Note: the PDK is modified. The flow below ran on ASAP7 with modified .lib files, in which the cells' delays, pin capacitances and power were randomly rescaled. The results are therefore not those of the original ASAP7. The other PDK files (.lef, .gds, wire RC) are unchanged.

==> config.mk <==
export PLATFORM = asap7
export DESIGN_NAME = atm_keypad_entry
export DESIGN_NICKNAME = d
export VERILOG_FILES = /design/src/rtl/atm_keypad_entry.sv
export SDC_FILE = /design/constraint.sdc
export NUM_CORES = 1
export LEC_CHECK = 0
export BUFFER_PORTS_ARGS = -buffer_cell BUFx4_ASAP7_75t_R
export CAP_MARGIN = 20
export CELL_PAD_IN_SITES_DETAIL_PLACEMENT = 0
export CELL_PAD_IN_SITES_GLOBAL_PLACEMENT = 1
export CORE_ASPECT_RATIO = 0.6
export CORE_UTILIZATION = 25
export CORNER = TC
export CTS_CLUSTER_SIZE = 28
export DETAILED_ROUTE_END_ITERATION = 16
export PLACE_DENSITY = 0.62
export REMOVE_ABC_BUFFERS = 1
export SYNTH_ARGS = -nofsm -noshare
export SYNTH_HDL_FRONTEND = slang
export SYNTH_SLANG_ARGS = --single-unit
export TC_NLDM_LIB_FILES = /design/modified/asap7sc7p5t_AO_RVT_TT_nldm_211120.lib /design/modified/asap7sc7p5t_INVBUF_RVT_TT_nldm_220122.lib /design/modified/asap7sc7p5t_OA_RVT_TT_nldm_211120.lib /design/modified/asap7sc7p5t_SIMPLE_RVT_TT_nldm_211120.lib /design/modified/asap7sc7p5t_SEQ_RVT_TT_nldm_220123.lib
==> constraint.sdc <==
# times in ps, capacitances in fF
create_clock -name clk -period 642 [get_ports clk]
set_clock_uncertainty 10 [all_clocks]
set_input_delay 64.2 -clock clk [delete_from_list [all_inputs] [get_ports clk]]
set_output_delay 64.2 -clock clk [all_outputs]
set_load 1 [all_outputs]
==> src/rtl/atm_keypad_entry.sv <==
// Keypad input stage for topLevelATM: decimal accumulation, range check, cancel and inactivity timeout.
// Optional macro ATM_KEY_ECHO_EN adds echo_valid/digit_count ports for a masked "*" display.
module atm_keypad_entry #(
    parameter int TIMEOUT_CYCLES = 1000,
    parameter int TCNT_W         = 16
) (
    input  logic       clk,
    input  logic       rst,
    input  logic       key_valid,
    input  logic [3:0] key_code,
    input  logic       entry_start,
    input  logic [1:0] entry_mode,
    output logic [3:0] Pin,
    output logic       password_entered,
    output logic [3:0] acc_number,
    output logic       acc_valid,
    output logic [5:0] amount,
    output logic       amount_valid,
    output logic       exit,
    output logic       timeout,
    output logic       overflow_err,
    output logic       busy
`ifdef ATM_KEY_ECHO_EN
    ,
    output logic       echo_valid,
    output logic [2:0] digit_count
`endif
);

    typedef enum logic [1:0] {S_IDLE, S_COLLECT, S_DONE} state_e;

    localparam logic [1:0]        MODE_PIN  = 2'b00;
    localparam logic [1:0]        MODE_AMT  = 2'b01;
    localparam logic [1:0]        MODE_ACC  = 2'b10;
    localparam logic [TCNT_W-1:0] TCNT_LAST = TCNT_W'(TIMEOUT_CYCLES - 1);

    state_e            state_q, state_d;
    logic [1:0]        mode_q, mode_d;
    logic [5:0]        acc_q, acc_d;
    logic [2:0]        cnt_q, cnt_d;
    logic [TCNT_W-1:0] tcnt_q, tcnt_d;
    logic              ovf_q, ovf_d;
    logic [3:0]        pin_q, pin_d;
    logic [3:0]        accn_q, accn_d;
    logic [5:0]        amt_q, amt_d;
    logic              pw_q, pw_d;
    logic              accv_q, accv_d;
    logic              amtv_q, amtv_d;
    logic              exit_q, exit_d;
    logic              tmo_q, tmo_d;
    logic              echo_d;

    logic [9:0] cand;
    logic [9:0] limit;
    logic       start_ok;

    // Wide enough for 63*10+9, so an oversized candidate can never wrap back into range.
    assign cand     = 10'(acc_q) * 10'd10 + 10'(key_code);
    assign limit    = (mode_q == MODE_AMT) ? 10'd63 : 10'd15;
    assign start_ok = entry_start && (entry_mode != 2'b11);

    always_comb begin
        // NOTE: every signal gets a default first so no path can infer a latch.
        state_d = state_q;
        mode_d  = mode_q;
        acc_d   = acc_q;
        cnt_d   = cnt_q;
        tcnt_d  = tcnt_q;
        ovf_d   = ovf_q;
        pin_d   = pin_q;
        accn_d  = accn_q;
        amt_d   = amt_q;
        pw_d    = 1'b0;
        accv_d  = 1'b0;
        amtv_d  = 1'b0;
        exit_d  = 1'b0;
        tmo_d   = 1'b0;
        echo_d  = 1'b0;

        if ((state_q != S_DONE) && start_ok) begin
            state_d = S_COLLECT;
            mode_d  = entry_mode;
            acc_d   = '0;
            cnt_d   = '0;
            tcnt_d  = '0;
            ovf_d   = 1'b0;
        end else if (state_q == S_COLLECT) begin
            if (key_valid) begin
                tcnt_d = '0;
                if (key_code <= 4'd9) begin
                    if (cand <= limit) begin
                        acc_d  = cand[5:0];
                        cnt_d  = (cnt_q == 3'd7) ? cnt_q : cnt_q + 3'd1;
                        echo_d = 1'b1;
                    end else begin
                        ovf_d = 1'b1;
                    end
                end else begin
                    case (key_code)
                        4'hA: begin
                            acc_d = '0;
                            cnt_d = '0;
                            ovf_d = 1'b0;
                        end
                        4'hB: begin
                            if (cnt_q != 3'd0) begin
                                state_d = S_DONE;
                                case (mode_q)
                                    MODE_PIN: begin pin_d  = acc_q[3:0]; pw_d   = 1'b1; end
                                    MODE_ACC: begin accn_d = acc_q[3:0]; accv_d = 1'b1; end
                                    default:  begin amt_d  = acc_q;      amtv_d = 1'b1; end
                                endcase
                            end
                        end
                        4'hC: begin
                            exit_d  = 1'b1;
                            state_d = S_IDLE;
                        end
                        default: ;
                    endcase
                end
            end else if (tcnt_q == TCNT_LAST) begin
                exit_d  = 1'b1;
                tmo_d   = 1'b1;
                tcnt_d  = '0;
                state_d = S_IDLE;
            end else begin
                tcnt_d = tcnt_q + 1'b1;
            end
        end else if (state_q == S_DONE) begin
            state_d = S_IDLE;
        end
    end

    always_ff @(posedge clk or posedge rst) begin
        if (rst) begin
            state_q <= S_IDLE;
            mode_q  <= MODE_PIN;
            acc_q   <= '0;
            cnt_q   <= '0;
            tcnt_q  <= '0;
            ovf_q   <= 1'b0;
            pin_q   <= '0;
            accn_q  <= '0;
            amt_q   <= '0;
            pw_q    <= 1'b0;
            accv_q  <= 1'b0;
            amtv_q  <= 1'b0;
            exit_q  <= 1'b0;
            tmo_q   <= 1'b0;
        end else begin
            // NOTE: non-blocking so every flop samples the pre-edge values of the others.
            state_q <= state_d;
            mode_q  <= mode_d;
            acc_q   <= acc_d;
            cnt_q   <= cnt_d;
            tcnt_q  <= tcnt_d;
            ovf_q   <= ovf_d;
            pin_q   <= pin_d;
            accn_q  <= accn_d;
            amt_q   <= amt_d;
            pw_q    <= pw_d;
            accv_q  <= accv_d;
            amtv_q  <= amtv_d;
            exit_q  <= exit_d;
            tmo_q   <= tmo_d;
        end
    end

`ifdef ATM_KEY_ECHO_EN
    logic echo_q;

    always_ff @(posedge clk or posedge rst) begin
        if (rst) echo_q <= 1'b0;
        else     echo_q <= echo_d;
    end

    assign echo_valid  = echo_q;
    assign digit_count = cnt_q;
`else
    logic unused_echo;
    assign unused_echo = echo_d;
`endif

    assign Pin              = pin_q;
    assign password_entered = pw_q;
    assign acc_number       = accn_q;
    assign acc_valid        = accv_q;
    assign amount           = amt_q;
    assign amount_valid     = amtv_q;
    assign exit             = exit_q;
    assign timeout          = tmo_q;
    assign overflow_err     = ovf_q;
    assign busy             = (state_q == S_COLLECT);

endmodule

==> asap7_excerpts/config.mk <==
# Excerpt of asap7/config.mk
# A value set with ?= is a default, which the design's own settings replace.
export DONT_USE_CELLS          = *x1p*_ASAP7* *xp*_ASAP7*
export DONT_USE_CELLS          += SDF* ICG*
export PLACE_DENSITY ?= 0.60
export MIN_ROUTING_LAYER       ?= M2
export MIN_CLK_ROUTING_LAYER   ?= M4
export MAX_ROUTING_LAYER       ?= M7
==> asap7_excerpts/tech.lef <==
# Excerpt of asap7/lef/asap7_tech_1x_201209.lef
LAYER M1
  TYPE ROUTING ;
  DIRECTION VERTICAL ;
  PITCH 0.036 ;
  WIDTH 0.018 ;
END M1
LAYER M2
  TYPE ROUTING ;
  DIRECTION HORIZONTAL ;
  WIDTH 0.018 ;
  PITCH 0.045 0.036 ;
END M2
LAYER M3
  TYPE ROUTING ;
  DIRECTION VERTICAL ;
  PITCH 0.036 ;
  WIDTH 0.018 ;
END M3
LAYER M4
  TYPE ROUTING ;
  DIRECTION HORIZONTAL ;
  PITCH 0.048 ;
  WIDTH 0.024 ;
END M4
LAYER M5
  TYPE ROUTING ;
  DIRECTION VERTICAL ;
  PITCH 0.048 ;
  WIDTH 0.024 ;
END M5
LAYER M6
  TYPE ROUTING ;
  DIRECTION HORIZONTAL ;
  PITCH 0.064 ;
  WIDTH 0.032 ;
END M6
LAYER M7
  TYPE ROUTING ;
  DIRECTION VERTICAL ;
  PITCH 0.064 ;
  WIDTH 0.032 ;
  TYPE ROUTING ;
  DIRECTION VERTICAL ;
END M7
# Excerpt of asap7/lef/asap7sc7p5t_28_R_1x_220121a.lef
SITE asap7sc7p5t
  CLASS CORE ;
  SIZE 0.054 BY 0.270 ;
END asap7sc7p5t
==> asap7_excerpts/setRC.tcl <==
# Excerpt of asap7/setRC.tcl
# kohm/um and fF/um, for estimates until the routed wires are extracted.
set_layer_rc -layer M2 -resistance 4.62311E-02 -capacitance 1.84542E-01
set_layer_rc -layer M3 -resistance 3.63251E-02 -capacitance 1.53955E-01
set_layer_rc -layer M4 -resistance 2.03083E-02 -capacitance 1.89434E-01
set_layer_rc -layer M5 -resistance 1.93005E-02 -capacitance 1.71593E-01
set_layer_rc -layer M6 -resistance 1.18619E-02 -capacitance 1.76146E-01
set_layer_rc -layer M7 -resistance 1.25311E-02 -capacitance 1.47030E-01
set_wire_rc -signal -resistance 3.23151E-02 -capacitance 1.73323E-01
set_wire_rc -clock -resistance 5.13971E-02 -capacitance 1.44549E-01
==> asap7_excerpts/modified/cells.lib <==
/* modified .lib: these are not the original PDK's values */
/* Excerpt of the modified library that the flow read. It holds, for a selection of cell families,
   the type with the most total area after synthesis of run 1. It also covers part of the worst
   setup path after layout of run 1. Some of that path's arcs have their delay table, with only the
   index points near the path's slews and loads. Of an arc's conditions, only those that set its
   delay on the path are kept. The other tables are samples, cut to their first index points. Units
   and nominal conditions, the same in each file, are given once. Everything else is left out. */
/* /design/modified/asap7sc7p5t_AO_RVT_TT_nldm_211120.lib (modified) */
library (asap7sc7p5t_AO_RVT_TT_nldm_211120) {
  delay_model : table_lookup;
  capacitive_load_unit (1,ff);
  leakage_power_unit : "1pW";
  time_unit : "1ps";
  voltage_unit : "1V";
  input_threshold_pct_fall : 50;
  input_threshold_pct_rise : 50;
  nom_voltage : 0.7;
  output_threshold_pct_fall : 50;
  output_threshold_pct_rise : 50;
  slew_lower_threshold_pct_fall : 10;
  slew_lower_threshold_pct_rise : 10;
  slew_upper_threshold_pct_fall : 90;
  slew_upper_threshold_pct_rise : 90;
  lu_table_template (delay_template_7x7_x1) {
    variable_1 : input_net_transition;
    variable_2 : total_output_net_capacitance;
  }
  cell (AO21x1_ASAP7_75t_R) {
    area : 0.08748;
    leakage_power () {
      value : 70.3731;
    }
    pin (Y) {
      direction : output;
      function : "(A1 * A2) + (B)";
      max_capacitance : 46.08;
    }
    pin (A1) {
      direction : input;
      capacitance : 0.67279;
    }
    pin (A2) {
      direction : input;
      capacitance : 0.689724;
    }
    pin (B) {
      direction : input;
      capacitance : 0.690592;
    }
  }
  cell (AO32x1_ASAP7_75t_R) {
    area : 0.11664;
    pin (Y) {
      direction : output;
      function : "(A1 * A2 * A3) + (B1 * B2)";
      max_capacitance : 46.08;
      timing () {
        related_pin : "A3";
        timing_sense : positive_unate;
        timing_type : combinational;
        when : "(A1 * A2 * B1 * !B2)";
        cell_rise (delay_template_7x7_x1) {
          index_1 ("20, 40, 80");
          index_2 ("0.72, 1.44");
          values ( \
            "32.5059, 37.2378", \
            "36.2865, 41.0687", \
            "41.9586, 46.8913" \
          );
        }
      }
    }
    pin (A1) {
      direction : input;
      capacitance : 0.607903;
    }
    pin (A2) {
      direction : input;
      capacitance : 0.504415;
    }
    pin (A3) {
      direction : input;
      capacitance : 0.563046;
    }
    pin (B1) {
      direction : input;
      capacitance : 0.536092;
    }
    pin (B2) {
      direction : input;
      capacitance : 0.485371;
    }
  }
}
/* /design/modified/asap7sc7p5t_INVBUF_RVT_TT_nldm_220122.lib (modified) */
library (asap7sc7p5t_INVBUF_RVT_TT_nldm_211120) {
  lu_table_template (delay_template_7x7_x1) {
    variable_1 : input_net_transition;
    variable_2 : total_output_net_capacitance;
  }
  power_lut_template (power_template_7x7_x1) {
    variable_1 : input_transition_time;
    variable_2 : total_output_net_capacitance;
  }
  cell (BUFx2_ASAP7_75t_R) {
    area : 0.0729;
    leakage_power () {
      value : 107.777;
    }
    pin (Y) {
      direction : output;
      function : "A";
      max_capacitance : 92.16;
    }
    pin (A) {
      direction : input;
      capacitance : 0.582364;
    }
  }
  cell (BUFx3_ASAP7_75t_R) {
    area : 0.08748;
    pin (Y) {
      direction : output;
      function : "A";
      max_capacitance : 92.16;
      timing () {
        related_pin : "A";
        timing_sense : positive_unate;
        timing_type : combinational;
        cell_fall (delay_template_7x7_x1) {
          index_1 ("20, 40, 80");
          index_2 ("5.76, 11.52");
          values ( \
            "27.6931, 34.1313", \
            "34.0737, 40.7041", \
            "42.9592, 49.8164" \
          );
        }
      }
    }
    pin (A) {
      direction : input;
      capacitance : 0.686253;
    }
  }
  cell (INVx1_ASAP7_75t_R) {
    area : 0.04374;
    leakage_power () {
      value : 33.7648;
    }
    pin (Y) {
      direction : output;
      function : "!A";
      max_capacitance : 46.08;
      timing () {
        related_pin : "A";
        timing_sense : negative_unate;
        timing_type : combinational;
        cell_fall (delay_template_7x7_x1) {
          index_1 ("20, 40, 80");
          index_2 ("0.72, 1.44, 2.88, 5.76");
          values ( \
            "16.574, 21.9339, 30.1788, 45.4231", \
            "21.7612, 29.2291, 40.3164, 57.4804", \
            "28.4663, 38.8974, 54.4424, 77.3137" \
          );
        }
      }
      internal_power () {
        related_pin : "A";
        rise_power (power_template_7x7_x1) {
          index_1 ("5, 10, 20");
          index_2 ("0.72, 1.44, 2.88");
          values ( \
            "0.14346, 0.147213, 0.149749", \
            "0.13716, 0.140701, 0.141785", \
            "0.134951, 0.137189, 0.141639" \
          );
        }
      }
    }
    pin (A) {
      direction : input;
      capacitance : 0.836903;
    }
  }
}
/* /design/modified/asap7sc7p5t_OA_RVT_TT_nldm_211120.lib (modified) */
library (asap7sc7p5t_OA_RVT_TT_nldm_211120) {
  lu_table_template (delay_template_7x7_x1) {
    variable_1 : input_net_transition;
    variable_2 : total_output_net_capacitance;
  }
  power_lut_template (power_template_7x7_x1) {
    variable_1 : input_transition_time;
    variable_2 : total_output_net_capacitance;
  }
  cell (OA21x2_ASAP7_75t_R) {
    area : 0.10206;
    leakage_power () {
      value : 122.697;
    }
    pin (Y) {
      direction : output;
      function : "(A1 * B) + (A2 * B)";
      max_capacitance : 92.16;
      timing () {
        related_pin : "B";
        timing_sense : positive_unate;
        timing_type : combinational;
        when : "(A1 * !A2)";
        cell_fall (delay_template_7x7_x1) {
          index_1 ("10, 20");
          index_2 ("1.44, 2.88");
          values ( \
            "26.3812, 30.5899", \
            "31.4536, 35.6623" \
          );
        }
      }
      internal_power () {
        related_pin : "B";
        when : "(!A1 * A2)";
        rise_power (power_template_7x7_x1) {
          index_1 ("5, 10, 20");
          index_2 ("1.44, 2.88");
          values ( \
            "0.156185, 0.163733", \
            "0.152855, 0.160175", \
            "0.149093, 0.152481" \
          );
        }
      }
    }
    pin (A1) {
      direction : input;
      capacitance : 0.709996;
    }
    pin (A2) {
      direction : input;
      capacitance : 0.74866;
    }
    pin (B) {
      direction : input;
      capacitance : 0.732997;
    }
  }
}
/* /design/modified/asap7sc7p5t_SIMPLE_RVT_TT_nldm_211120.lib (modified) */
library (asap7sc7p5t_SIMPLE_RVT_TT_nldm_211120) {
  lu_table_template (delay_template_7x7_x1) {
    variable_1 : input_net_transition;
    variable_2 : total_output_net_capacitance;
  }
  cell (AND2x2_ASAP7_75t_R) {
    area : 0.08748;
    leakage_power () {
      value : 160.271;
    }
    pin (Y) {
      direction : output;
      function : "(A * B)";
      max_capacitance : 92.16;
      timing () {
        related_pin : "A";
        timing_sense : positive_unate;
        timing_type : combinational;
        cell_rise (delay_template_7x7_x1) {
          index_1 ("5, 10");
          index_2 ("1.44, 2.88, 5.76");
          values ( \
            "22.1724, 26.261, 33.3645", \
            "23.5545, 27.6308, 34.7616" \
          );
        }
      }
    }
    pin (A) {
      direction : input;
      capacitance : 0.599324;
    }
    pin (B) {
      direction : input;
      capacitance : 0.652639;
    }
  }
  cell (FAx1_ASAP7_75t_R) {
    area : 0.20412;
    leakage_power () {
      value : 167.629;
    }
    pin (CON) {
      direction : output;
      function : "(!A * !B) + (!A * !CI) + (!B * !CI)";
      max_capacitance : 46.08;
      timing () {
        related_pin : "B";
        timing_sense : negative_unate;
        timing_type : combinational;
        when : "(!A * CI)";
        cell_rise (delay_template_7x7_x1) {
          index_1 ("40, 80, 160");
          index_2 ("0.72, 1.44");
          values ( \
            "50.549, 60.1961", \
            "65.7964, 78.5453", \
            "86.836, 103.367" \
          );
        }
      }
    }
    pin (SN) {
      direction : output;
      function : "(A * B * !CI) + (A * !B * CI) + (!A * B * CI) + (!A * !B * !CI)";
      max_capacitance : 46.08;
    }
    pin (A) {
      direction : input;
      capacitance : 1.8635;
    }
    pin (B) {
      direction : input;
      capacitance : 2.03664;
    }
    pin (CI) {
      direction : input;
      capacitance : 1.52435;
    }
  }
  cell (NAND2x1_ASAP7_75t_R) {
    area : 0.08748;
    leakage_power () {
      value : 93.0602;
    }
    pin (Y) {
      direction : output;
      function : "(!A) + (!B)";
      max_capacitance : 46.08;
      timing () {
        related_pin : "B";
        timing_sense : negative_unate;
        timing_type : combinational;
        cell_rise (delay_template_7x7_x1) {
          index_1 ("20, 40");
          index_2 ("0.72, 1.44, 2.88, 5.76");
          values ( \
            "15.4377, 19.4647, 26.2757, 39.6145", \
            "20.62, 26.1143, 34.668, 48.5068" \
          );
        }
      }
    }
    pin (A) {
      direction : input;
      capacitance : 1.30704;
    }
    pin (B) {
      direction : input;
      capacitance : 1.30724;
    }
  }
  cell (NOR2x1_ASAP7_75t_R) {
    area : 0.08748;
    leakage_power () {
      value : 85.3453;
    }
    pin (Y) {
      direction : output;
      function : "(!A * !B)";
      max_capacitance : 46.08;
      timing () {
        related_pin : "A";
        timing_sense : negative_unate;
        timing_type : combinational;
        cell_rise (delay_template_7x7_x1) {
          index_1 ("5, 10");
          index_2 ("0.72, 1.44, 2.88");
          values ( \
            "11.0154, 14.3454, 20.9054", \
            "12.8, 16.1562, 22.7504" \
          );
        }
      }
    }
    pin (A) {
      direction : input;
      capacitance : 1.2517;
    }
    pin (B) {
      direction : input;
      capacitance : 1.27147;
    }
  }
  cell (OR2x2_ASAP7_75t_R) {
    area : 0.08748;
    pin (Y) {
      direction : output;
      function : "(A) + (B)";
      max_capacitance : 92.16;
      timing () {
        related_pin : "A";
        timing_sense : positive_unate;
        timing_type : combinational;
        cell_rise (delay_template_7x7_x1) {
          index_1 ("20, 40, 80, 160");
          index_2 ("1.44, 2.88");
          values ( \
            "24.1125, 27.5262", \
            "30.1388, 33.5911", \
            "38.435, 42.0062", \
            "49.8158, 53.6852" \
          );
        }
      }
    }
    pin (A) {
      direction : input;
      capacitance : 0.506717;
    }
    pin (B) {
      direction : input;
      capacitance : 0.520764;
    }
  }
  cell (OR3x1_ASAP7_75t_R) {
    area : 0.08748;
    leakage_power () {
      value : 50.3811;
    }
    pin (Y) {
      direction : output;
      function : "(A) + (B) + (C)";
      max_capacitance : 46.08;
    }
    pin (A) {
      direction : input;
      capacitance : 0.591509;
    }
    pin (B) {
      direction : input;
      capacitance : 0.553062;
    }
    pin (C) {
      direction : input;
      capacitance : 0.553348;
    }
  }
  cell (TIEHIx1_ASAP7_75t_R) {
    area : 0.04374;
    leakage_power () {
      value : 0.754076;
    }
    pin (H) {
      direction : output;
      function : "1";
    }
  }
  cell (XOR2x2_ASAP7_75t_R) {
    area : 0.16038;
    leakage_power () {
      value : 129.219;
    }
    pin (Y) {
      direction : output;
      function : "(A * !B) + (!A * B)";
      max_capacitance : 92.16;
      timing () {
        related_pin : "A";
        timing_sense : positive_unate;
        timing_type : combinational;
        when : "!B";
        cell_rise (delay_template_7x7_x1) {
          index_1 ("5, 10");
          index_2 ("1.44, 2.88");
          values ( \
            "38.2996, 44.795", \
            "40.3052, 46.7962" \
          );
        }
      }
    }
    pin (A) {
      direction : input;
      capacitance : 1.02213;
    }
    pin (B) {
      direction : input;
      capacitance : 1.07895;
    }
  }
}
/* /design/modified/asap7sc7p5t_SEQ_RVT_TT_nldm_220123.lib (modified) */
library (asap7sc7p5t_SEQ_RVT_TT_nldm_220123) {
  lu_table_template (delay_template_7x7) {
    variable_1 : input_net_transition;
    variable_2 : total_output_net_capacitance;
  }
  power_lut_template (passive_power_template_7x1) {
    variable_1 : input_transition_time;
  }
  cell (DFFASRHQNx1_ASAP7_75t_R) {
    area : 0.37908;
    leakage_power () {
      value : 288.555;
    }
    pin (QN) {
      direction : output;
      function : "IQN";
      max_capacitance : 46.08;
      timing () {
        related_pin : "CLK";
        timing_sense : non_unate;
        timing_type : rising_edge;
        cell_rise (delay_template_7x7) {
          index_1 ("20, 40");
          index_2 ("0.72, 1.44, 2.88");
          values ( \
            "66.512, 72.6506, 82.7108", \
            "73.0953, 79.2152, 89.2882" \
          );
        }
      }
    }
    pin (CLK) {
      direction : input;
      capacitance : 0.416609;
      internal_power () {
        when : "(!D * !RESETN * !SETN * !QN)";
        rise_power (passive_power_template_7x1) {
          index_1 ("5, 10");
          values ( \
            "0.328427, 0.324853" \
          );
        }
      }
    }
    pin (D) {
      direction : input;
      capacitance : 0.505511;
    }
    pin (RESETN) {
      direction : input;
      capacitance : 0.665811;
    }
    pin (SETN) {
      direction : input;
      capacitance : 0.971505;
    }
    ff (IQN,IQNN) {
      clear : "!SETN";
      clocked_on : "CLK";
      next_state : "!D";
      preset : "!RESETN";
    }
  }
}
The following results are with the modified .lib, not the original.
=== After elaboration in Yosys (flattened, before gate mapping) ===
Cells that the tools add are included.

* Bits in registers: 49
* Latch bits: 0
* Memory bits (writable): 0
* Bits in read-only memories: 0
* Input port bits: 10
* Output and inout port bits: 21
* Logic and storage cells: 119
* Memories kept: 0

* $add $sub $neg: 3
* Multipliers: 1
* Divide/modulo/power cells: 0
* $lt $le $gt $ge: 2
* Eq/ne operators: 18
* Shifts and indexed selects: 0
* Mux-type cells: 62
* Bitwise gates (word level): 3
* Reduce and logical (&&, ||, !) cells: 16

{| class="wikitable"
|+ Operator list
! kind !! count
|-
| 2-to-1 mux 16 bit || 4
|-
| 2-to-1 mux 6 bit || 7
|-
| 2-to-1 mux 1 bit || 36
|-
| 2-to-1 mux 3 bit || 7
|-
| AND reduction 7 bit || 3
|-
| adder 16 x 1 -> 16 bit, second input constant || 1
|-
| == test 16 x 10 -> 1 bit, second input constant || 1
|-
| 2-to-1 mux 2 bit || 7
|-
| == test 4 bit, second input constant || 3
|-
| adder 10 x 4 -> 10 bit || 1
|-
| less-or-equal comparator 10 x 6 -> 1 bit || 1
|-
| AND reduction 5 bit || 2
|-
| multiplier 6 x 3 -> 9 bit, second input constant || 1
|-
| nonzero test 3 bit || 3
|-
| AND reduction 4 bit || 2
|-
| inequality test 3 bit, second input constant || 2
|-
| inequality test 5 x 2 -> 1 bit, second input constant || 1
|-
| inequality test 5 bit, second input constant || 1
|-
| == test 2 x 1 -> 1 bit, second input constant || 2
|-
| == test 2 bit, second input constant || 2
|-
| less-or-equal comparator 4 bit, second input constant || 1
|-
| inequality test 2 bit, second input constant || 2
|-
| inequality test 4 x 2 -> 1 bit, second input constant || 1
|-
| inequality test 4 bit, second input constant || 1
|-
| other kinds (9) || 13
|}

=== Longest topological paths before layout ===
Gate-level depths: netlist of run 1.

* Depth after elaboration: 9
* Mapped depth: 12
* Mapped depth without buffers: 10

=== Least setup slack after synthesis of run 1 ===
Ideal clock, no wire load.

* Kind: flip-flop to flip-flop
* Start point: register acc_q[1]
* End point: register acc_q[3]
* Setup time: 28.9 ps
* Arrival time: 645.0 ps
* Data required time: 603.1 ps
* Setup slack: -41.8 ps
* Cell stages (with the launch flop): 12
* Path buffers: 1
* Clock period less this slack: 683.8 ps
* Cells stage by stage: DFFASRHQNx1 INVx1 FAx1 OR2x2 FAx1 INVx1 OA211x2 OA21x2 OA211x2 BUFx6f OA21x2 OAI22x1

* Longest elaborated chain between the ends: 7

{| class="wikitable"
|+ RTL lines
! element !! line !! text
|-
| from (decl) || 39 || <nowiki>logic [5:0] acc_q, acc_d;</nowiki>
|-
| from (signal assigned) || 139 || <nowiki>acc_q <= '0;</nowiki>
|-
| from (signal assigned) || 155 || <nowiki>acc_q <= acc_d;</nowiki>
|-
| multiplier 6 x 3 -> 9 bit * || 58 || <nowiki>assign cand = 10'(acc_q) * 10'd10 + 10'(key_code);</nowiki>
|-
| adder 10 x 4 -> 10 bit * || 58 ||
|-
| branches (longest 5 deep; another with less-or-equal comparator 10 x 6 -> 1 bit) || n/a ||
|}

Every way passes the cells marked *. The select of a mux whose other input is x is not followed.
A chain may end at the register's enable or synchronous reset.

=== Worst setup path in the final report of run 1 ===
* Start point: register acc_q[3]
* End point: register acc_q[4]

Same word-level chain as after synthesis.

=== The excerpt's cells in the synthesized netlist of run 1 ===
{| class="wikitable"
|+ Instances and area
! cell type !! count !! area (um^2)
|-
| DFFASRHQNx1 || 49 || 18.575
|-
| OA21x2 || 23 || 2.347
|-
| INVx1 || 49 || 2.143
|-
| AO21x1 || 23 || 2.012
|-
| NAND2x1 || 21 || 1.837
|-
| XOR2x2 || 10 || 1.604
|-
| AND2x2 || 14 || 1.225
|-
| FAx1 || 3 || 0.612
|-
| OR3x1 || 7 || 0.612
|-
| BUFx2 || 6 || 0.437
|-
| NOR2x1 || 4 || 0.350
|-
| AO32x1 || 2 || 0.233
|-
| OR2x2 || 2 || 0.175
|-
| BUFx3 || 1 || 0.087
|-
| TIEHIx1 || 1 || 0.044
|-
| types not in the excerpt (20) || 58 || 7.305
|-
| all cells || 273 || 39.599
|}

=== Cell delays on the worst setup path of the routed design of run 1 ===
Extracted parasitics: loads include the wires, and delays are computed at the effective capacitance, not at the whole load.

* Kind: flip-flop to flip-flop
* Launch clock arrival: 57.0 ps

{| class="wikitable"
|+ Arcs
! cell type !! pins !! edges !! wire delay to the input (ps) !! input slew (ps) !! fanout !! load (fF) !! cell delay (ps)
|-
| DFFASRHQNx1 || CLK to QN || rise to rise || 0.0 || 25.0 || 2 || 1.60 || 75.3
|-
| INVx1 || A to Y || rise to fall || 0.1 || 32.7 || 2 || 2.94 || 36.9
|-
| FAx1 || B to CON || fall to rise || 0.2 || 44.3 || 2 || 1.28 || 59.9
|-
| OR2x2 || A to Y || rise to rise || 0.1 || 74.8 || 1 || 1.75 || 38.1
|-
| FAx1 || CI to CON || rise to fall || 0.2 || 14.4 || 2 || 2.47 || 44.2
|-
| FAx1 || CON to SN || fall to rise || 0.0 || 71.8 || 1 || 0.99 || 48.2
|-
| INVx1 || A to Y || rise to fall || 0.1 || 67.5 || 1 || 0.62 || 25.0
|-
| OA211x2 || B to Y || fall to fall || 0.0 || 28.7 || 1 || 0.97 || 59.4
|-
| OA21x2 || B to Y || fall to fall || 0.1 || 19.3 || 1 || 0.71 || 28.9
|-
| OA211x2 || C to Y || fall to fall || 0.1 || 13.5 || 2 || 1.98 || 58.2
|-
| BUFx3 || A to Y || fall to fall || 0.4 || 24.7 || 8 || 10.62 || 34.0
|-
| NAND2x1 || B to Y || fall to rise || 0.6 || 30.2 || 2 || 2.17 || 26.7
|-
| AO32x1 || A3 to Y || rise to rise || 0.1 || 54.8 || 1 || 0.53 || 37.1
|}

* Arrival time: 630.9 ps
* Data required time: 669.2 ps
* Setup slack: 38.2 ps

The following results are with the modified .lib, not the original.
==> impl_metrics.env, run 1 <==
export IMPL_post_cts_resized=0
export IMPL_design_die_area_sq_um=214
export IMPL_final_period_minus_worst_setup_slack_ps=604
export IMPL_mostFrequentLayoutCells="50 x INVx1_ASAP7_75t_R, 49 x DFFASRHQNx1_ASAP7_75t_R, 49 x TIEHIx1_ASAP7_75t_R, 35 x BUFx4_ASAP7_75t_R"
export IMPL_floorplan_initialDensity_pct=25.9
export IMPL_core_area_sq_um=153
export IMPL_power_frac_seq_pct=33.4
export IMPL_cap_violations=0
export IMPL_holdCritPathClass="in2reg"
export IMPL_cts_root_buffer_cell="BUFx4_ASAP7_75t_R"
export IMPL_critical_path_peak_fanout=8
export IMPL_tightest_slew_ps=242
export IMPL_portBuffers=30
export IMPL_cts_sink_count=49
export IMPL_io_pins=31
export IMPL_grt_pass1_vias=2381
export IMPL_dieWidth_microns=18.2
export IMPL_synthesis_yosys_warnings=1
export IMPL_cts_buffers=5
export IMPL_global_route_wire_length_before_repair_mm=1.21
export IMPL_power_leakage_nw=28.1
export IMPL_setup_total_negative_slack_ps=0
export IMPL_timing_hold_violations_final=0
export IMPL_cp_required_ps=669
export IMPL_powerDensity_mw_per_mm2=7210
export IMPL_netSwitchingPower_mw=0.132
export IMPL_synth_cell_types=35
export IMPL_power_combinational_fraction_pct=51.5
export IMPL_grt_total_usage_pct=4.30
export IMPL_cts_setup_buffers=0
export IMPL_flip_flop_and_latch_count_after_synthesis=49
export IMPL_postRouteAntennaNets=0
export IMPL_drt_initial_drc_count=85
export IMPL_clock_latency_ps=58
export IMPL_finalSetupViolCount=0
export IMPL_drtPass1Iterations=2
export IMPL_ir_drop_mv=3.17
export IMPL_final_period_utilization_pct=94.0
export IMPL_gp_routability_congestion=0.532
export IMPL_cts_clk_slew_worst_paths_ps=26
export IMPL_rsz_0062_raised_after_global_routing="false"
export IMPL_swShare_pct=38.5
export IMPL_worst_setup_path_type="reg2reg"
export IMPL_intPower_mw=0.210
export IMPL_power_frac_clock_pct=15.1
export IMPL_share_of_cells_above_drive_strength_1_pct=29.2
export IMPL_setup_worst_path_end_class="flip-flop"
export IMPL_cts_hold_repair_buffers=0
export IMPL_clock_fmax_ghz=1.66
export IMPL_gr_total_overflow=0
export IMPL_crit_path_start_kind="flip-flop"
export IMPL_syn2layout_area_growth_pct=20.0
export IMPL_status="finished clean"
export IMPL_max_clock_path_buffers=2
export IMPL_final_hold_worst_slack_ps=34.3
export IMPL_ctsHtreeMaxLevel=2
export IMPL_layout_commonest_cell="INVx1_ASAP7_75t_R"
export IMPL_route_detailed_wl_per_inst_microns=1.73
export IMPL_final_max_slew_viol_count=0
export IMPL_total_power_mw=0.342
export IMPL_cts_tree="done"
export IMPL_via_per_inst=6.18
export IMPL_share_of_the_yosys_chip_area_belonging_to_registers_pct=46.9
export IMPL_num_antenna_cells=0
export IMPL_worst_endpoint_arrival_ps=631
export IMPL_detail_route_wirelength_microns=742
export IMPL_dp_final_hpwl_microns=557
export IMPL_netlist_area_sq_um=39.6
export IMPL_synthesized_instance_count=273
export IMPL_detailroute_via_count=2659
export IMPL_max_slew_margin_pct=24.4
export IMPL_floorplan_rows=35
export IMPL_syn_avg_cell_area_sq_um=0.145
export IMPL_drcViolationCount=0
export IMPL_maximum_number_of_pins_on_one_net_before_global_route_repair=50
export IMPL_die_h_microns=11.7
export IMPL_finish_net_count=372
[per-layer routing]
| metal | part of all wire, % | routed length, microns | global-route usage, % |
|---|---|---|---|
| M5 | 2.3 | 17 | 1.22 |
| M6 | 0 | 0 | 0 |
| M7 | 0 | 0 | 0 |
| M3 | 42 | 312 | 7.16 |
| M2 | 50 | 370 | 11.7 |
| M4 | 5.7 | 42 | 1.02 |
[kinds of logic after synthesis]
family                   share of synthesized area (%)
other                                            0.110
AND/OR/NAND/NOR                                   18.7
adder cells (fa/ha/maj)                           1.55
buffers and inverters                             7.92
flip-flops                                        46.9
AO/OA/AOI/OAI                                     18.3
XOR/XNOR                                          6.55
[through the flow]
stage,instances,cell area (sq um),setup slack [ps],utilization [%]
after floorplan,312,40.8,-86.1,-
after global placement,422,46.8,47.6,30.5
after detailed placement,422,46.8,38.2,30.5
after CTS,430,47.5,37.2,31.0
after global routing,430,47.5,14.9,31.0
final,430,47.5,38.2,31.0
[synthesized netlist by cell type]
master | count | area share (%)
XOR2x2_ASAP7_75t_R | 10 | 4.1
TIEHIx1_ASAP7_75t_R | 1 | 0.11
DFFASRHQNx1_ASAP7_75t_R | 49 | 47
OA31x2_ASAP7_75t_R | 1 | 0.55
AO32x1_ASAP7_75t_R | 2 | 0.59
OAI22x1_ASAP7_75t_R | 5 | 1.8
BUFx6f_ASAP7_75t_R | 1 | 0.37
NOR2x1_ASAP7_75t_R | 4 | 0.88
XNOR2x1_ASAP7_75t_R | 2 | 0.88
XNOR2x2_ASAP7_75t_R | 4 | 1.6
AND4x1_ASAP7_75t_R | 4 | 1.0
OAI21x1_ASAP7_75t_R | 6 | 1.8
AO21x1_ASAP7_75t_R | 23 | 5.1
OR5x1_ASAP7_75t_R | 4 | 1.2
AND3x1_ASAP7_75t_R | 13 | 2.9
OA211x2_ASAP7_75t_R | 2 | 0.59
OA21x2_ASAP7_75t_R | 23 | 5.9
BUFx3_ASAP7_75t_R | 1 | 0.22
AND5x1_ASAP7_75t_R | 2 | 0.59
AOI22x1_ASAP7_75t_R | 1 | 0.37
AND2x2_ASAP7_75t_R | 14 | 3.1
OR3x1_ASAP7_75t_R | 7 | 1.5
FAx1_ASAP7_75t_R | 3 | 1.5
NAND2x1_ASAP7_75t_R | 21 | 4.6
INVx2_ASAP7_75t_R | 1 | 0.15
NAND3x2_ASAP7_75t_R | 1 | 0.74
INVx1_ASAP7_75t_R | 49 | 5.4
BUFx12f_ASAP7_75t_R | 1 | 0.66
AOI211x1_ASAP7_75t_R | 2 | 0.88
OR4x1_ASAP7_75t_R | 5 | 1.3
AO221x1_ASAP7_75t_R | 1 | 0.37
NAND3x1_ASAP7_75t_R | 1 | 0.41
OR2x2_ASAP7_75t_R | 2 | 0.44
BUFx2_ASAP7_75t_R | 6 | 1.1
AOI21x1_ASAP7_75t_R | 1 | 0.29
[cell type report]
class,instances,area [sq um]
Timing Repair Buffer,40,3.94
Tap cell,70,2.04
Clock buffer,6,0.656
Fill cell,691,106
Inverter,50,2.22
Sequential cell,49,18.6
Tie cell,49,2.14
Clock inverter,2,0.0875
Multi-Input combinational cell,164,17.8
[flip-flops by register name, indices dropped and copies added (netlist names)]
name,count
cnt_q,3
exit,1
acc_q,6
acc_number,4
password_entered,1
tcnt_q,16
overflow_err,1
state_q,2
acc_valid,1
amount_valid,1
timeout,1
amount,6
Pin,4
mode_q,2
[worst paths after layout]
| path | start | endpoint | slack (ps) | cells past startpoint |
|---|---|---|---|---|
| hold / removal | entry_mode[0] | mode_q[0] | 34 | 2 |
| min in group asynchronous | rst | exit | 40 | 3 |
| hold reg to reg | overflow_err | overflow_err | 67 | 1 |
| max in group asynchronous | rst | acc_q[1] | 542 | 3 |
| setup reg to reg | acc_q[3] | acc_q[4] | 38 | 11 |
| setup / recovery | acc_q[3] | acc_q[4] | 38 | 11 |
[worst max-delay path, stage by stage (launching register included)]
cell and delay, ps:
DFFASRHQNx1_ASAP7_75t_R 75, INVx1_ASAP7_75t_R 37, FAx1_ASAP7_75t_R 60, OR2x2_ASAP7_75t_R 38, FAx1_ASAP7_75t_R 92, INVx1_ASAP7_75t_R 25, OA211x2_ASAP7_75t_R 59, OA21x2_ASAP7_75t_R 29
OA211x2_ASAP7_75t_R 58, BUFx3_ASAP7_75t_R 34, NAND2x1_ASAP7_75t_R 27, AO32x1_ASAP7_75t_R 37
[power groups by stage]
stage / combinational [mW] / clock (mW) / sequential (mW)
6_report: 0.176 / 0.0518 / 0.114
5_1_grt: 0.185 / 0.0557 / 0.115
4_1_cts: 0.177 / 0.0535 / 0.114
3_5_place_dp: 0.176 / 0 / 0.117
3_3_place_gp: 0.177 / 0 / 0.117
2_1_floorplan: 0.122 / 0 / 0.123
No activity file was read; power rests on OpenSTA's default activity.
==> inputs of run 2 (changes only) <==
--- a/config.mk
+++ b/config.mk
@@ -14,7 +14,7 @@
 export CORNER = TC
 export CTS_CLUSTER_SIZE = 28
 export DETAILED_ROUTE_END_ITERATION = 16
-export PLACE_DENSITY = 0.62
+export PLACE_DENSITY = 0.6
 export REMOVE_ABC_BUFFERS = 1
 export SYNTH_ARGS = -nofsm -noshare
 export SYNTH_HDL_FRONTEND = slang
==> constraint.sdc (replaced) <==
# times in ps, capacitances in fF
create_clock -name clk -period 580 [get_ports clk]
set_clock_uncertainty 10 [all_clocks]
set_input_delay 58 -clock clk [delete_from_list [all_inputs] [get_ports clk]]
set_output_delay 58 -clock clk [all_outputs]
set_load 1 [all_outputs]
The following results are with the modified .lib, not the original.
==> run 2 against run 1 <==
- clock power increased by 24%
- power increased by 22%
- count of clock-buffer cells in the layout grew 2
- flip-flop and latch count unchanged
- fmax grew 6.0%
- cell count is 2.3% higher
- largest power group unchanged
- hold slack got worse by 4.9 ps
==> impl_metrics.env, run 2 (synthesis results as in run 1) <==
export IMPL_drtPass1Iterations=3
export IMPL_share_of_cells_above_drive_strength_1_pct=32.4
export IMPL_design_die_area_sq_um=214
export IMPL_mostFrequentLayoutCells="49 x DFFASRHQNx1_ASAP7_75t_R, 49 x TIEHIx1_ASAP7_75t_R, 46 x INVx1_ASAP7_75t_R, 35 x BUFx4_ASAP7_75t_R"
export IMPL_critical_path_peak_fanout=8
export IMPL_maximum_number_of_pins_on_one_net_before_global_route_repair=50
export IMPL_final_period_utilization_pct=98.2
export IMPL_floorplan_rows=35
export IMPL_io_pins=31
export IMPL_gr_total_overflow=0
export IMPL_syn2layout_area_growth_pct=23.0
export IMPL_timing_hold_violations_final=0
export IMPL_setup_worst_path_end_class="flip-flop"
export IMPL_route_detailed_wl_per_inst_microns=1.74
export IMPL_max_slew_margin_pct=47.5
export IMPL_tightest_slew_ps=168
export IMPL_final_period_minus_worst_setup_slack_ps=570
export IMPL_power_leakage_nw=29.9
export IMPL_detail_route_wirelength_microns=767
export IMPL_dieWidth_microns=18.2
export IMPL_via_per_inst=6.24
export IMPL_finish_net_count=382
export IMPL_max_clock_path_buffers=2
export IMPL_core_area_sq_um=153
export IMPL_global_route_wire_length_before_repair_mm=1.22
export IMPL_drcViolationCount=0
export IMPL_min_path_cells=2
export IMPL_grt_pass1_vias=2430
export IMPL_number_of_flip_flops_under_the_largest_register_name=16
export IMPL_crit_path_start_kind="flip-flop"
export IMPL_cts_hold_repair_buffers=0
export IMPL_num_antenna_cells=0
export IMPL_detailroute_via_count=2746
export IMPL_cap_violations=0
export IMPL_clock_latency_ps=58
export IMPL_final_max_slew_viol_count=0
export IMPL_floorplan_initialDensity_pct=25.9
export IMPL_cts_buffers=5
export IMPL_postRouteAntennaNets=0
export IMPL_finalSetupViolCount=0
export IMPL_drt_initial_drc_count=50
export IMPL_dp_final_hpwl_microns=577
export IMPL_placedCellCount=423
export IMPL_clock_fmax_ghz=1.75
export IMPL_gp_routability_congestion=0.548
export IMPL_cp_required_ps=608
export IMPL_ir_drop_mv=3.44
export IMPL_holdCritPathClass="in2reg"
export IMPL_cts_clk_slew_worst_paths_ps=27
export IMPL_portBuffers=30
export IMPL_cts_root_buffer_cell="BUFx4_ASAP7_75t_R"
export IMPL_grt_total_usage_pct=4.37
export IMPL_final_hold_worst_slack_ps=29.4
export IMPL_rsz_0062_raised_after_global_routing="true"
export IMPL_ctsHtreeMaxLevel=2
export IMPL_worstRegToRegCells=11
export IMPL_powerDensity_mw_per_mm2=8590
export IMPL_final_instance_count_excl_fill=440
export IMPL_status="finished clean"
export IMPL_max_flop_register="tcnt_q"
export IMPL_cts_tree="done"
export IMPL_cts_sink_count=49
export IMPL_die_h_microns=11.7
export IMPL_worst_setup_path_type="reg2reg"
export IMPL_total_power_mw=0.419
export IMPL_worst_endpoint_arrival_ps=598
[run 2: cell types whose count changed in the layout (fill, tap and decap cells not counted), moves of 2 or more]
cell                before  now
BUFx3_ASAP7_75t_R       10   18
BUFx6f_ASAP7_75t_R       1    4
INVx1_ASAP7_75t_R       50   46
INVx2_ASAP7_75t_R        2    4
[run 2: path summary, 6_finish.rpt]
path | slack (ps) | end | start
worst max register to register | 10 | cnt_q[2] | acc_q[1]
worst min register to register | 67 | overflow_err | overflow_err
worst min-delay path | 29 | mode_q[0] | entry_mode[0]
worst max-delay path | 10 | cnt_q[2] | acc_q[1]
min in group asynchronous | 35 | tcnt_q[0] | rst
max in group asynchronous | 487 | Pin[0] | rst
[run 2: worst max-delay path, cell delays in order (launching register included)]
cell	delay, ps
DFFASRHQNx1_ASAP7_75t_R	85
INVx2_ASAP7_75t_R	33
FAx1_ASAP7_75t_R	49
OR2x2_ASAP7_75t_R	38
FAx1_ASAP7_75t_R	85
INVx1_ASAP7_75t_R	26
OA211x2_ASAP7_75t_R	44
OA21x2_ASAP7_75t_R	33
OA211x2_ASAP7_75t_R	44
BUFx6f_ASAP7_75t_R	27
AND4x1_ASAP7_75t_R	39
OA21x2_ASAP7_75t_R	33
[run 2: repair_timing]
| item | 4_1_cts | 5_1_grt |
|---|---|---|
| hold endpoints to repair | 0 | 0 |
| pin swaps | 2 | 3 |
| setup buffers | 2 | 7 |
| setup endpoints to repair | 9 | 9 |
| resized for setup | 2 | 1 |
[run 2: cell type report]
| cell class | instances | area (sq um) |
|---|---|---|
| Fill cell | 718 | 104 |
| Sequential cell | 49 | 18.6 |
| Multi-Input combinational cell | 164 | 17.9 |
| Timing Repair Buffer | 50 | 4.93 |
| Inverter | 50 | 2.25 |
| Tie cell | 49 | 2.14 |
| Tap cell | 70 | 2.04 |
| Clock buffer | 8 | 0.875 |
[run 2: layer usage]
metal	GRT usage [%]	routed length [microns]
M6	0	0
M7	0	0
M5	1.09	19
M4	1.16	38
M3	7.64	340
M2	11.5	367
[run 2: power by group]
group | internal [mW] | switching, mW | total, mW | leakage (nW)
Combinational | 0.117 | 0.110 | 0.227 | 21.8
Sequential | 0.113 | 0.0145 | 0.127 | 7.26
Clock | 0.0348 | 0.0296 | 0.0644 | 0.849
Total | 0.265 | 0.154 | 0.419 | 29.9
[run 2: through the flow]
| stage | TNS, ps | instance area, sq um | worst slack (ps) | util [%] |
|---|---|---|---|---|
| detailed placement | -57.5 | 47.0 | -15.4 | 30.7 |
| global route | -66.4 | 48.7 | -9.95 | 31.8 |
| finish | 0 | 48.7 | 10.2 | 31.8 |
| floorplan | -1248 | 40.8 | -148 | - |
| global placement | -11.1 | 47.0 | -6.61 | 30.7 |
| CTS | 0 | 48.0 | 9.46 | 31.4 |
==> inputs of run 3 (changes only) <==
--- a/config.mk
+++ b/config.mk
@@ -5,6 +5,7 @@
 export SDC_FILE = /design/constraint.sdc
 export NUM_CORES = 1
 export LEC_CHECK = 0
+export ABC_AREA = 1
 export BUFFER_PORTS_ARGS = -buffer_cell BUFx4_ASAP7_75t_R
 export CAP_MARGIN = 20
 export CELL_PAD_IN_SITES_DETAIL_PLACEMENT = 0
The following results are with the modified .lib, not the original.
==> run 3 against run 2 <==
- the flow now finishes with violations (setup timing)
- setup slack got worse by 17 ps
- first-iteration DRC count rose by 38%
- area after synthesis rose by 13%
- register-to-register slack got worse by 17 ps
- critical path depth rose by 2
- cell area rose by 9.6%
- clock power fell by 12%
- combinational power rose by 37%
- sequential power rose by 13%
- sequential share of layout area fell by 3.3 points
- die area rose by 11%
- largest power group unchanged
==> impl_metrics.env, run 3 <==
export IMPL_status="complete, but fails checks"
export IMPL_violations="setup timing"
export IMPL_cts_hold_repair_buffers=0
export IMPL_netSwitchingPower_mw=0.238
export IMPL_max_slew_margin_pct=52.6
export IMPL_postRouteAntennaNets=0
export IMPL_min_path_cells=2
export IMPL_final_instance_count_excl_fill=511
export IMPL_synthesized_instance_count=339
export IMPL_worstSetupStartpoint="acc_q[3]"
export IMPL_cp_required_ps=606
export IMPL_flip_flop_and_latch_count_after_synthesis=49
export IMPL_power_frac_seq_pct=28.1
export IMPL_final_max_slew_viol_count=0
export IMPL_finalWorstSetupSlack_ps=-6.80
export IMPL_share_of_the_yosys_chip_area_belonging_to_registers_pct=41.6
export IMPL_detail_route_wirelength_m2_microns=475
export IMPL_gr_total_overflow=0
export IMPL_cts_clk_slew_worst_paths_ps=27
export IMPL_layout_commonest_cell="INVx1_ASAP7_75t_R"
export IMPL_synthDominantAreaCellType="DFFASRHQNx1_ASAP7_75t_R"
export IMPL_drcViolationCount=0
export IMPL_grt_total_usage_pct=4.62
export IMPL_m4_wl_post_dr_microns=56
export IMPL_detailroute_via_count=3004
export IMPL_tightest_slew_ps=152
export IMPL_cts_root_buffer_cell="BUFx4_ASAP7_75t_R"
export IMPL_core_area_sq_um=176
export IMPL_portBuffers=30
export IMPL_worstRegToRegCells=13
export IMPL_max_flop_register="tcnt_q"
export IMPL_portion_of_synthesized_cell_area_occupied_by_the_leading_cell_type_pct=41.6
export IMPL_gp_routability_congestion=0.516
export IMPL_critical_path_peak_fanout=4
export IMPL_syn2layout_area_growth_pct=19.6
export IMPL_io_pins=31
export IMPL_floorplan_initialDensity_pct=25.3
export IMPL_mostFrequentLayoutCells="59 x INVx1_ASAP7_75t_R, 49 x DFFASRHQNx1_ASAP7_75t_R, 49 x TIEHIx1_ASAP7_75t_R, 37 x AND3x1_ASAP7_75t_R, 35 x BUFx4_ASAP7_75t_R"
export IMPL_swShare_pct=46.7
export IMPL_power_leakage_nw=33.3
export IMPL_grt_pass1_vias=2709
export IMPL_clock_latency_ps=59
export IMPL_finish_net_count=447
export IMPL_dp_final_hpwl_microns=694
export IMPL_placed_area_sq_um=52.3
export IMPL_synthMostInstantiatedCell="INVx1_ASAP7_75t_R"
export IMPL_dp_slack_ps=-23.5
export IMPL_drt_initial_drc_count=69
export IMPL_worst_endpoint_arrival_ps=613
export IMPL_netlist_area_sq_um=44.6
export IMPL_design_die_area_sq_um=238
export IMPL_timing_hold_violations_final=0
export IMPL_floorplan_rows=38
export IMPL_final_util_pct=30.3
export IMPL_worst_setup_path_type="reg2reg"
export IMPL_cts_sink_count=49
export IMPL_drtPass1Iterations=4
export IMPL_via_per_inst=5.88
export IMPL_worst_hold_path_endpoint="mode_q[1]"
export IMPL_postSynth_asyncResetShare_pct=100
export IMPL_regToRegEndpoint="acc_q[0]"
export IMPL_finalSetupViolCount=5
export IMPL_power_combinational_fraction_pct=60.8
export IMPL_detail_route_wirelength_microns=870
export IMPL_maximum_number_of_pins_on_one_net_before_global_route_repair=50
export IMPL_final_period_minus_worst_setup_slack_ps=587
export IMPL_syn_avg_cell_area_sq_um=0.132
export IMPL_cts_tree="done"
export IMPL_rsz_0062_raised_after_global_routing="true"
export IMPL_setup_worst_path_end_class="flip-flop"
export IMPL_synth_cell_types=38
export IMPL_reg2reg_setup_slack_ps=-7
export IMPL_stdcell_area_sq_um=53.4
export IMPL_final_period_utilization_pct=101
export IMPL_timing_hold_worst_start="entry_mode[1]"
export IMPL_max_clock_path_buffers=2
export IMPL_synthesis_yosys_warnings=1
export IMPL_num_antenna_cells=0
export IMPL_final_hold_worst_slack_ps=18.0
export IMPL_cap_violations=0
export IMPL_cts_buffers=5
export IMPL_holdCritPathClass="in2reg"
export IMPL_dominantRegCellSynth="DFFASRHQNx1_ASAP7_75t_R"
export IMPL_share_of_cells_above_drive_strength_1_pct=24.1
export IMPL_dieWidth_microns=19.2
export IMPL_wl_m3_microns=324
export IMPL_crit_path_start_kind="flip-flop"
export IMPL_intPower_mw=0.272
export IMPL_route_top_layer_used="M5"
export IMPL_clock_fmax_ghz=1.70
export IMPL_placedCellCount=500
export IMPL_rr_startpoint="acc_q[3]"
export IMPL_yosys_top_cells_count="63 x INVx1_ASAP7_75t_R, 49 x DFFASRHQNx1_ASAP7_75t_R, 37 x AND3x1_ASAP7_75t_R, 28 x AO21x1_ASAP7_75t_R, 28 x NOR2x1_ASAP7_75t_R"
export IMPL_power_frac_clock_pct=11.1
export IMPL_ctsHtreeMaxLevel=2
export IMPL_ir_drop_mv=2.28
export IMPL_number_of_flip_flops_under_the_largest_register_name=16
export IMPL_route_detailed_wl_per_inst_microns=1.70
export IMPL_die_h_microns=12.3
export IMPL_powerDensity_mw_per_mm2=9550
export IMPL_global_route_wire_length_before_repair_mm=1.38
export IMPL_synth_top_cells_by_area="DFFASRHQNx1_ASAP7_75t_R 42%, AND3x1_ASAP7_75t_R 7.3%, INVx1_ASAP7_75t_R 6.2%"
[run 3: cell count changes in the layout (fill, tap and decap cells not counted), sizes merged, moves of 10 or more]
| cell | change |
|---|---|
| NOR2 | +30 |
| AND3 | +25 |
| INV | +22 |
| OA21 | -17 |
| AOI21 | +14 |
| OR3 | +12 |
| XOR2 | -10 |
[run 3: through the flow]
stage	power [mW]	setup TNS, ps
finish	0.510	-24.6
global route	0.532	-211
CTS	0.507	-73.9
detailed placement	0.447	-177
global placement	0.445	-117
floorplan	0.379	-1677
[run 3: worst max-delay path, cell delays in order, from the launching register on]
cell	delay (ps)
DFFASRHQNx1_ASAP7_75t_R	84
INVx2_ASAP7_75t_R	33
FAx1_ASAP7_75t_R	48
OR3x1_ASAP7_75t_R	48
FAx1_ASAP7_75t_R	91
NOR2x1_ASAP7_75t_R	23
OA21x2_ASAP7_75t_R	39
INVx2_ASAP7_75t_R	16
AOI21x1_ASAP7_75t_R	29
NAND2x2_ASAP7_75t_R	21
INVx2_ASAP7_75t_R	21
OAI21x1_ASAP7_75t_R	27
OR3x2_ASAP7_75t_R	52
OAI21x1_ASAP7_75t_R	21
[run 3: how the worst max path moves through the flow]
stage                    end  slack [ps]
global placement    acc_q[5]         -17
finish              acc_q[0]          -7
CTS                 acc_q[2]         -15
detailed placement  cnt_q[1]         -23
floorplan           cnt_q[0]        -205
global route        acc_q[0]         -29
[run 3: area by class of cell]
class | instances | area, sq um
fill | 820 | 123
multi-input combinational | 210 | 21.6
sequential | 49 | 18.6
timing repair buffer | 49 | 4.84
inverter | 70 | 3.27
tap | 76 | 2.22
tie | 49 | 2.14
clock buffer | 6 | 0.583
clock inverter | 2 | 0.146
[run 3: cells by family (layout without fill, tap and decap cells)]
group | count (synthesis) | count (layout) | share of synthesized area (%)
XOR/XNOR | 2 | 2 | 0.719
flip-flops | 49 | 49 | 41.6
other | 1 | 49 | 0.0980
adder cells (fa/ha/maj) | 3 | 3 | 1.37
AND/OR/NAND/NOR | 142 | 142 | 31.8
buffers and inverters | 79 | 127 | 9.84
AO/OA/AOI/OAI | 63 | 63 | 14.6
[run 3: power groups by stage]
stage	Sequential, mW	Combinational (mW)	Clock (mW)
floorplan	0.148	0.231	0
global route	0.145	0.326	0.0612
global placement	0.146	0.299	0
finish	0.143	0.310	0.0567
CTS	0.144	0.305	0.0586
detailed placement	0.146	0.301	0
[run 3: repair_timing]
item                                    in CTS  in global routing
resized for setup                            4                  0
gates cloned                                 0                  0
endpoints found under the setup margin       9                  9
pin swaps                                    7                  6
setup buffers                                0                  3
[run 3: layer usage]
metal  global-route usage [%]  up-vias
M7                          0        -
M4                       1.51       14
M3                       6.87       92
M2                       13.5     1680
M5                       1.02        0
M1                          -     1218
M6                          0        0
